`src/rtl/screen_sequencer_pkg.sv`:
```
// Shared sizes and helpers for the screen sequencer: framebuffer geometry and screen rotation.
// Pure declarations; no latency, no flow control.
package screen_sequencer_pkg;

  localparam int DISP_ADDR_WIDTH   = 17;
  localparam int FB_PIXELS_DEFAULT = 76800;
  localparam int FB_DATA_WIDTH     = 32;
  localparam int COLOUR_WIDTH      = 12;

  function automatic logic [1:0] next_screen(input logic [1:0] cur, input int num);
    return (cur == 2'(num - 1)) ? 2'd0 : cur + 2'd1;
  endfunction

endpackage

```
`src/rtl/screen_sequencer_clear_walker.sv`:
```
// Clear address generator: walks 0..FB_PIXELS-1, one address per cycle, busy from reset or start.
// Address is combinational from the counter; there is no backpressure.
module fb_clear_walker
  import screen_sequencer_pkg::*;
#(
  parameter int FB_PIXELS = FB_PIXELS_DEFAULT
) (
  input  logic                       clk,
  input  logic                       reset,
  input  logic                       start_i,
  output logic                       busy_o,
  output logic [DISP_ADDR_WIDTH-1:0] addr_o,
  output logic                       last_o
);

  logic [DISP_ADDR_WIDTH-1:0] cnt_q, cnt_d;
  logic                       busy_q, busy_d;

  assign last_o = busy_q && (cnt_q == DISP_ADDR_WIDTH'(FB_PIXELS - 1));
  assign busy_o = busy_q;
  assign addr_o = cnt_q;

  always_comb begin
    cnt_d  = cnt_q;
    busy_d = busy_q;
    if (busy_q) begin
      if (last_o) begin
        cnt_d  = '0;
        busy_d = 1'b0;
      end else begin
        cnt_d = cnt_q + 1'b1;
      end
    end
    if (start_i) begin
      busy_d = 1'b1;
    end
  end

  // A walk is already in progress coming out of reset.
  always_ff @(posedge clk) begin
    if (reset) begin
      cnt_q  <= '0;
      busy_q <= 1'b1;
    end else begin
      cnt_q  <= cnt_d;
      busy_q <= busy_d;
    end
  end

endmodule

```
`src/rtl/screen_sequencer.sv`:
```
// Multiplexes N screens onto one framebuffer write port, clearing the buffer between screens.
// All outputs registered (one-cycle latency from the active screen); no backpressure.
module screen_sequencer
  import screen_sequencer_pkg::*;
#(
  parameter int         NUM_SCREENS  = 4,
  parameter int         FB_PIXELS    = FB_PIXELS_DEFAULT,
  parameter logic [11:0] CLEAR_COLOUR = 12'h000
) (
  input  logic                                   clk,
  input  logic                                   reset,
  input  logic [NUM_SCREENS-1:0]                 scr_fb_we,
  input  logic [NUM_SCREENS*DISP_ADDR_WIDTH-1:0] scr_fb_addr,
  input  logic [NUM_SCREENS*FB_DATA_WIDTH-1:0]   scr_fb_wdata,
  input  logic [NUM_SCREENS-1:0]                 scr_done,
  output logic [NUM_SCREENS-1:0]                 scr_reset,
  output logic                                   fb_we,
  output logic [DISP_ADDR_WIDTH-1:0]             fb_addr,
  output logic [FB_DATA_WIDTH-1:0]               fb_wdata,
  output logic [1:0]                             active_screen,
  output logic                                   clearing
);

  localparam logic ST_CLEAR = 1'b0;
  localparam logic ST_RUN   = 1'b1;
  localparam logic [NUM_SCREENS-1:0] SCR_ONE = {{(NUM_SCREENS-1){1'b0}}, 1'b1};

  typedef enum logic {S_CLEAR = ST_CLEAR, S_RUN = ST_RUN} state_e;

  state_e                     state_q, state_d;
  logic [1:0]                 active_q, active_d;
  logic [NUM_SCREENS-1:0]     scr_reset_q, scr_reset_d;
  logic                       fb_we_q, fb_we_d;
  logic [DISP_ADDR_WIDTH-1:0] fb_addr_q, fb_addr_d;
  logic [FB_DATA_WIDTH-1:0]   fb_wdata_q, fb_wdata_d;

  logic                       clr_busy, clr_last, done_act;
  logic [DISP_ADDR_WIDTH-1:0] clr_addr;

  assign done_act = scr_done[active_q];

  fb_clear_walker #(
    .FB_PIXELS (FB_PIXELS)
  ) u_walker (
    .clk     (clk),
    .reset   (reset),
    .start_i ((state_q == S_RUN) && done_act),
    .busy_o  (clr_busy),
    .addr_o  (clr_addr),
    .last_o  (clr_last)
  );

  always_comb begin
    state_d     = state_q;
    active_d    = active_q;
    scr_reset_d = scr_reset_q;
    fb_we_d     = 1'b0;
    fb_addr_d   = '0;
    fb_wdata_d  = '0;
    case (state_q)
      S_CLEAR: begin
        fb_we_d    = clr_busy;
        fb_addr_d  = clr_addr;
        fb_wdata_d = {20'd0, CLEAR_COLOUR};
        if (clr_last) begin
          state_d     = S_RUN;
          scr_reset_d = ~(SCR_ONE << active_q);
        end
      end
      S_RUN: begin
        // The active screen's write still goes out in the cycle it signals done.
        fb_we_d    = scr_fb_we[active_q];
        fb_addr_d  = scr_fb_addr[active_q*DISP_ADDR_WIDTH +: DISP_ADDR_WIDTH];
        fb_wdata_d = scr_fb_wdata[active_q*FB_DATA_WIDTH +: FB_DATA_WIDTH];
        if (done_act) begin
          state_d     = S_CLEAR;
          active_d    = next_screen(active_q, NUM_SCREENS);
          scr_reset_d = '1;
        end
      end
      default: state_d = S_CLEAR;
    endcase
  end

  always_ff @(posedge clk) begin
    if (reset) begin
      state_q     <= S_CLEAR;
      active_q    <= 2'd0;
      scr_reset_q <= '1;
      fb_we_q     <= 1'b0;
      fb_addr_q   <= '0;
      fb_wdata_q  <= '0;
    end else begin
      state_q     <= state_d;
      active_q    <= active_d;
      scr_reset_q <= scr_reset_d;
      fb_we_q     <= fb_we_d;
      fb_addr_q   <= fb_addr_d;
      fb_wdata_q  <= fb_wdata_d;
    end
  end

  assign scr_reset     = scr_reset_q;
  assign fb_we         = fb_we_q;
  assign fb_addr       = fb_addr_q;
  assign fb_wdata      = fb_wdata_q;
  assign active_screen = active_q;
  assign clearing      = (state_q == S_CLEAR);

endmodule

```
`config.mk`:
```
export PLATFORM = asap7
export DESIGN_NAME = screen_sequencer
export DESIGN_NICKNAME = d
export VERILOG_FILES = /design/src/rtl/screen_sequencer_pkg.sv /design/src/rtl/screen_sequencer_clear_walker.sv /design/src/rtl/screen_sequencer.sv
export SDC_FILE = /design/constraint.sdc
export NUM_CORES = 1
export LEC_CHECK = 0
export ABC_CLOCK_PERIOD_IN_PS = 270
export BUFFER_PORTS_ARGS = -buffer_cell BUFx2_ASAP7_75t_R
export CAP_MARGIN = 25
export CORE_ASPECT_RATIO = 0.7
export CORE_MARGIN = 1
export CORE_UTILIZATION = 40
export CORNER = BC
export DETAILED_ROUTE_END_ITERATION = 10
export PLACE_DENSITY = 0.69
export RECOVER_POWER = 50
export SKIP_CTS_REPAIR_TIMING = 1
export SYNTH_ARGS = -nofsm -noshare
export SYNTH_HDL_FRONTEND = slang
export SYNTH_SLANG_ARGS = --single-unit
```
`constraint.sdc`:
```
# times in ps, capacitances in fF
create_clock -name clk -period 270 [get_ports clk]
set_clock_uncertainty 10 [all_clocks]
set_input_delay 54 -clock clk [delete_from_list [all_inputs] [get_ports clk]]
set_output_delay 54 -clock clk [all_outputs]
set_load 5 [all_outputs]
```
==> flow_metrics.py, run 1 <==
metrics = {
    "synth": {
        "synth-main-ff-cell": "DFFHQNx1",
        "synth_most_common_cell": "AO21x1",
        "netlist.area_leader.share_pct": 33.7,
        "yosysUniqueCellTypes": 27,
        "synth_area_leaders": "DFFHQNx1, AO21x1, AND2x2",
        "syn-num-nets": 760,
        "synthArstFlopShare_pct": 0,
        "synthCells": 554,
        "ys_seq_area_share_pct": 33.7,
        "yosysTopAreaCell": "DFFHQNx1",
        "synth_area_um2": 64.9,
        "synth.avg_cell_area_um2": 0.117,
        "ys_warn_count": 1,
        "ys_ff_latch": 75,
        "synthTopCellsByCount": "AO21x1, AND2x2, DFFHQNx1",
    },
    "worst_setup_path": {
        "crit_type": "flip-flop to output port",
        "cp.required_ps": 206,
        "cp_cell_sequence": "INVx1 -> BUFx3 -> BUFx2",
        "cp.arrival_ps": 190,
        "worst-path-max-fanout": 23,
        "max_stage_delay_ps": 42,
        "setup.worst_path.end_class": "output port",
        "start_kind": "flip-flop",
        "slowest_stage": "DFFHQNx1",
    },
    "sta": {
        "rsz0062_at_grt": "false",
        "hold_viol": 0,
        "slew_viol_final": 0,
        "tightestPinTransition_ps": 128,
        "setup_viol": 0,
        "relSlewSlack_pct": 59.9,
        "fmax_ghz": 3.94,
        "hold_slack_ps": 8.02,
        "timing.final.crit_share_pct": 94.0,
        "tns_ps": 0,
        "min_period_ps": 254,
    },
    "route": {
        "firstDrtPassIters": 4,
        "vias_per_cell": 6.72,
        "vias": 5912,
        "drc": 0,
        "ant_nets": 0,
        "wl_um": 1790,
        "drt_iter0_drc": 119,
        "wl_per_cell_um": 2.03,
    },
    "grt": {
        "grt_usage_pct": 9.77,
        "grt_max_degree": 58,
        "first_global_vias": 5794,
        "grt_pass1_wl_um": 2770,
        "gr-total-overflow": 0,
    },
    "final_layout": {
        "fin_area_um2": 86.4,
        "syn_to_final_growth_pct": 33.2,
        "diodes": 0,
        "drive_gt1_share_pct": 62.6,
        "nets": 1004,
        "final_core_util_pct": 54.1,
    },
    "power_and_ir_drop": {
        "seqPwrFrac_pct": 47.7,
        "switching_share_pct": 21.8,
        "leakage_nw": 59.9,
        "ir_drop_uv": 3740,
        "p_comb_share_pct": 15.8,
        "power.density_nw_per_um2": 10200,
        "p_switching_mw": 0.192,
        "pwr-share-clk_pct": 36.5,
        "p_total_mw": 0.883,
        "p_int_mw": 0.691,
    },
    "die": {
        "chipHeight_um": 12.7,
        "start_util_pct": 40.6,
        "fp.dieW_um": 17.2,
        "io_pins": 263,
        "core_region_area_um2": 160,
        "num_rows": 39,
        "die-area_um2": 218,
    },
    "clocking": {
        "cts_tree": "built",
        "cts_buffer_depth": 2,
        "htreeDepth": 3,
        "cts_buffers": 9,
        "cts.sinks": 75,
        "insertion_delay_ps": 47,
        "clk_pin_slew_ps": 18,
        "root_buffer": "BUFx4",
    },
    "placed_design": {
        "place_area_um2": 84.5,
        "post-dp-hpwl_um": 1420,
        "portBuffers": 262,
        "routabilityCongestion": 0.617,
    },
    "worst_hold_path": {
        "hold_class": "input port to flip-flop",
    },
    "run_status": {
        "status": "finished, final reports clean",
    },
    "run": {
        "max_cap_violations": 0,
    },
}
==> cell families after synthesis <==
kind of cell,synth area share [%]
AOI/OAI and AO/OA,28.6
buffers and inverters,9.06
and+or+nand+nor,27.4
xor gates and xnor gates,1.24
DFF,33.7
==> final cells by class <==
| type | count | area (µm²) |
|---|---|---|
| Timing Repair Buffer | 275 | 20.4 |
| Multi-Input combinational cell | 373 | 37.1 |
| Tap cell | 78 | 2.27 |
| Clock inverter | 2 | 0.175 |
| Clock buffer | 13 | 1.78 |
| Fill cell | 847 | 73.4 |
| Inverter | 64 | 2.81 |
| Sequential cell | 75 | 21.9 |
==> routing by layer <==
metal / wire length (µm) / share of wire [%] / track usage [%]
M2: 691 / 39 / 22.0
M3: 718 / 40 / 16.6
M4: 243 / 14 / 5.49
M5: 136 / 7.6 / 4.55
M6: 0 / 0 / 0
M7: 0 / 0 / 0
==> worst max-delay path, delay by kind of cell (launching register included) <==
kind / cells / cell delay (ps)
buffers and inverters: 3 / 96
flip-flops: 1 / 42
==> power groups by stage <==
stage | combinational, mW | clock [mW] | sequential [mW]
global route | 0.145 | 0.339 | 0.421
global placement | 0.139 | 0 | 0.437
CTS | 0.140 | 0.326 | 0.422
detailed placement | 0.140 | 0 | 0.437
floorplan | 0.0689 | 0 | 0.437
finish | 0.140 | 0.322 | 0.421
==> path summary, 6_finish.rpt <==
| check | end | cells past startpoint | startpoint | slack [ps] |
|---|---|---|---|---|
| worst max-delay path | active_screen[0] | 3 | active_screen[0] | 16 |
| worst min-delay path | u_walker.addr_o[11] | 2 | reset | 8 |
| worst max register to register | u_walker.addr_o[14] | 5 | u_walker.addr_o[0] | 52 |
| worst min register to register | u_walker.addr_o[9] | 1 | u_walker.addr_o[9] | 36 |
==> state kept, by name, indices dropped and copies added, names as in the netlist <==
register,flops
active_screen,2
fb_addr,17
fb_wdata,32
fb_we,1
scr_reset,4
state_q,1
u_walker.addr_o,17
u_walker.busy_o,1
==> metrics by stage <==
stage | setup WS, ps | cells
2_1_floorplan | 61.6 | 554
3_3_place_gp | 55.8 | 865
3_5_place_dp | 52.6 | 865
4_1_cts | 13.8 | 880
5_1_grt | 7.44 | 880
6_report | 16.2 | 880
==> layout by cell type, fill, tap and decap left out, drive strengths merged <==
cell and count:
AO222 18, OR3 9, AOI211 1, AND3 12, AND4 2, NOR2 3, OA21 1, OA211 53
NOR3 2, INV 66, XOR2 3, DFFHQN 75, NAND2 28, XNOR2 2, BUF 288, OAI21 4
AND2 91, NAND3 4, AOI21 2, AO21 94, OR4 6, OR2 38
Power figures use the tool's default switching activity.
==> inputs of run 2 (changes only) <==
--- a/config.mk
+++ b/config.mk
@@ -13,9 +13,11 @@
 export CORE_UTILIZATION = 40
 export CORNER = BC
 export DETAILED_ROUTE_END_ITERATION = 10
-export PLACE_DENSITY = 0.69
+export PLACE_DENSITY = 0.68
 export RECOVER_POWER = 50
 export SKIP_CTS_REPAIR_TIMING = 1
 export SYNTH_ARGS = -nofsm -noshare
 export SYNTH_HDL_FRONTEND = slang
+export SYNTH_HIERARCHICAL = 1
+export SYNTH_MINIMUM_KEEP_SIZE = 0
 export SYNTH_SLANG_ARGS = --single-unit
==> run 2 against run 1 <==
Effect of this change: the flow now finishes with violations (setup timing); sequential power about the same; clock-buffer cell count up 3; synthesized cell count increased by 4.0%; sequential share of layout area down 0.22 points; final area is 0.88% higher; first-iteration DRC count fell by 7.6%; die area rose by 2.0%; power decreased by 0.65%; core utilization decreased by 0.10 points; critical path type is now flip-flop to flip-flop; largest cell class unchanged; largest power group unchanged.
==> flow_metrics.py, run 2 <==
metrics = {
    "grt": {
        "grt_max_degree": 94,
        "grt_pass1_wl_um": 2860,
        "grt_usage_pct": 9.89,
        "gr-total-overflow": 0,
        "first_global_vias": 6074,
    },
    "synth": {
        "netlist.area_leader.share_pct": 33.0,
        "syn-num-nets": 782,
        "synth_area_um2": 66.3,
        "ys_warn_count": 33,
        "synthArstFlopShare_pct": 0,
        "synthTopCellsByCount": "AND2x2, AO21x1, INVx1",
        "ys_ff_latch": 75,
        "yosysUniqueCellTypes": 30,
        "synth_most_common_cell": "AND2x2",
        "yosysTopAreaCell": "DFFHQNx1",
        "synth_area_leaders": "DFFHQNx1, AND2x2, AO21x1",
        "synthCells": 576,
        "synth-main-ff-cell": "DFFHQNx1",
        "synth.avg_cell_area_um2": 0.115,
        "ys_seq_area_share_pct": 33.0,
    },
    "final_layout": {
        "diodes": 0,
        "syn_to_final_growth_pct": 31.4,
        "drive_gt1_share_pct": 63.8,
        "nFillCells": 919,
        "layout_commonest_cell": "BUFx2",
        "final_cell_mix": "BUFx2, AND2x2, AO21x1, INVx1, DFFHQNx1",
        "largest_reg_flops": 32,
        "nets": 1021,
    },
    "route": {
        "wl_per_cell_um": 2.04,
        "drt_iter0_drc": 110,
        "wl_m3_um": 757,
        "wirelength_m2_um": 705,
        "vias_per_cell": 6.63,
        "wl_m4_um": 241,
        "drc": 0,
        "ant_nets": 0,
        "wl_um": 1830,
        "firstDrtPassIters": 3,
        "vias": 5951,
    },
    "worst_setup_path": {
        "path_delay_family": "simple AND/OR/NAND/NOR gates",
        "worst-path-max-fanout": 93,
        "cp.arrival_ps": 308,
        "crit_buf_inv": 1,
        "cp.required_ps": 296,
        "cp_cell_sequence": "BUFx6f -> NOR2x1 -> AND3x1 -> AO21x1 -> OAI21x1",
        "setup.worst_path.end_class": "flip-flop",
        "timing.rr.start": "active_screen[1]",
        "crit_end": "scr_reset[3]",
        "slowest_stage": "NOR2x1",
        "r2r_end": "scr_reset[3]",
        "critical_path.startpoint": "active_screen[1]",
        "rrSetupSlack_ps": -12,
        "crit_type": "flip-flop to flip-flop",
        "start_kind": "flip-flop",
        "max_stage_delay_ps": 61,
        "crit_cells": 5,
        "r2r_cells": 5,
    },
    "sta": {
        "fmax_ghz": 3.54,
        "slew_viol_final": 0,
        "min_period_ps": 282,
        "relSlewSlack_pct": 23.9,
        "timing.final.crit_share_pct": 105,
        "tightestPinTransition_ps": 244,
        "rsz0062_at_grt": "false",
        "fin_ws_ps": -12.2,
        "hold_viol": 0,
        "setup_viol": 9,
        "hold_slack_ps": 8.92,
    },
    "placed_design": {
        "post-place-ws_ps": 26.6,
        "post-dp-hpwl_um": 1470,
        "routabilityCongestion": 0.584,
        "portBuffers": 262,
    },
    "clocking": {
        "cts_buffer_depth": 2,
        "cts_tree": "built",
        "cts_buffers": 9,
        "clk_pin_slew_ps": 16,
        "cts.sinks": 75,
        "insertion_delay_ps": 46,
        "root_buffer": "BUFx4",
        "htreeDepth": 3,
    },
    "run_status": {
        "status": "finished with violations",
        "violations": "setup timing",
    },
    "power_and_ir_drop": {
        "switching_share_pct": 21.1,
        "p_switching_mw": 0.185,
        "power.density_nw_per_um2": 10100,
        "ir_drop_uv": 3970,
        "seqPwrFrac_pct": 48.0,
        "p_comb_share_pct": 16.3,
        "leakage_nw": 61.2,
        "p_total_mw": 0.877,
        "pwr-share-clk_pct": 35.7,
        "p_int_mw": 0.692,
    },
    "die": {
        "chipHeight_um": 12.8,
        "die-area_um2": 222,
        "num_rows": 39,
        "start_util_pct": 41.1,
        "io_pins": 263,
        "core_region_area_um2": 161,
        "fp.dieW_um": 17.4,
    },
    "run": {
        "max_cap_violations": 0,
    },
    "worst_hold_path": {
        "hold_class": "input port to flip-flop",
    },
}
[run 2: cell count changes after synthesis, sizes merged, moves of 2 or more]
cell / before / now
NOR2: 3 / 5
INV: 64 / 79
OR2: 38 / 36
AO21: 94 / 90
NAND2: 28 / 9
AND3: 12 / 15
NAND3: 4 / 0
OAI21: 4 / 11
OA211: 53 / 35
OA21: 1 / 43
XOR2: 3 / 1
[run 2: worst min-delay path by stage]
stage,from,to,slack [ps],cells past startpoint
final,reset,active_screen[0],9,2
after global routing,reset,active_screen[0],6,2
after global placement,u_walker/addr_o[12],u_walker/addr_o[12],31,1
after detailed placement,u_walker/addr_o[12],u_walker/addr_o[12],32,1
after CTS,reset,active_screen[0],8,2
after floorplan,u_walker/addr_o[12],u_walker/addr_o[12],29,1
[run 2: cells by family after synthesis]
group / count (synthesis) / synth area share [%]
AOI/OAI and AO/OA: 201 / 32.3
xor gates and xnor gates: 3 / 0.725
buffers and inverters: 122 / 10.5
DFF: 75 / 33.0
and+or+nand+nor: 175 / 23.6
[run 2: stage by stage]
stage          cells  cell area [µm²]  TNS [ps]  utilization, %
3_3_place_gp     882             85.3         0            52.8
5_1_grt          898             87.1         0            54.0
6_report         898             87.1     -68.6            54.0
4_1_cts          898             87.2         0            54.0
3_5_place_dp     882             85.3         0            52.8
2_1_floorplan    576             66.3         0               -
[run 2: power groups by stage]
stage | clock network (mW) | logic [mW] | registers, mW
after global placement | 0 | 0.142 | 0.437
after global routing | 0.328 | 0.149 | 0.421
final | 0.313 | 0.143 | 0.421
after detailed placement | 0 | 0.143 | 0.437
after floorplan | 0 | 0.0709 | 0.436
after CTS | 0.316 | 0.144 | 0.421
[run 2: layout make-up]
type	count	area, µm²	share of cell area [%]
inverter	79	3.47	3.98
sequential	75	21.9	25.1
tap	78	2.27	2.61
clock buffer	16	1.91	2.19
multi-input combinational	379	37.5	43.0
timing repair buffer	271	20.1	23.1
[run 2: per-layer routing]
layer / share of wire [%] / global-route usage (%) / vias to the layer above
M5: 7.0 / 4.11 / 0
M3: 41 / 17.5 / 434
M4: 13 / 5.66 / 157
M2: 38 / 21.7 / 2938
M1: - / - / 2422
M7: 0 / 0 / -
M6: 0 / 0 / 0
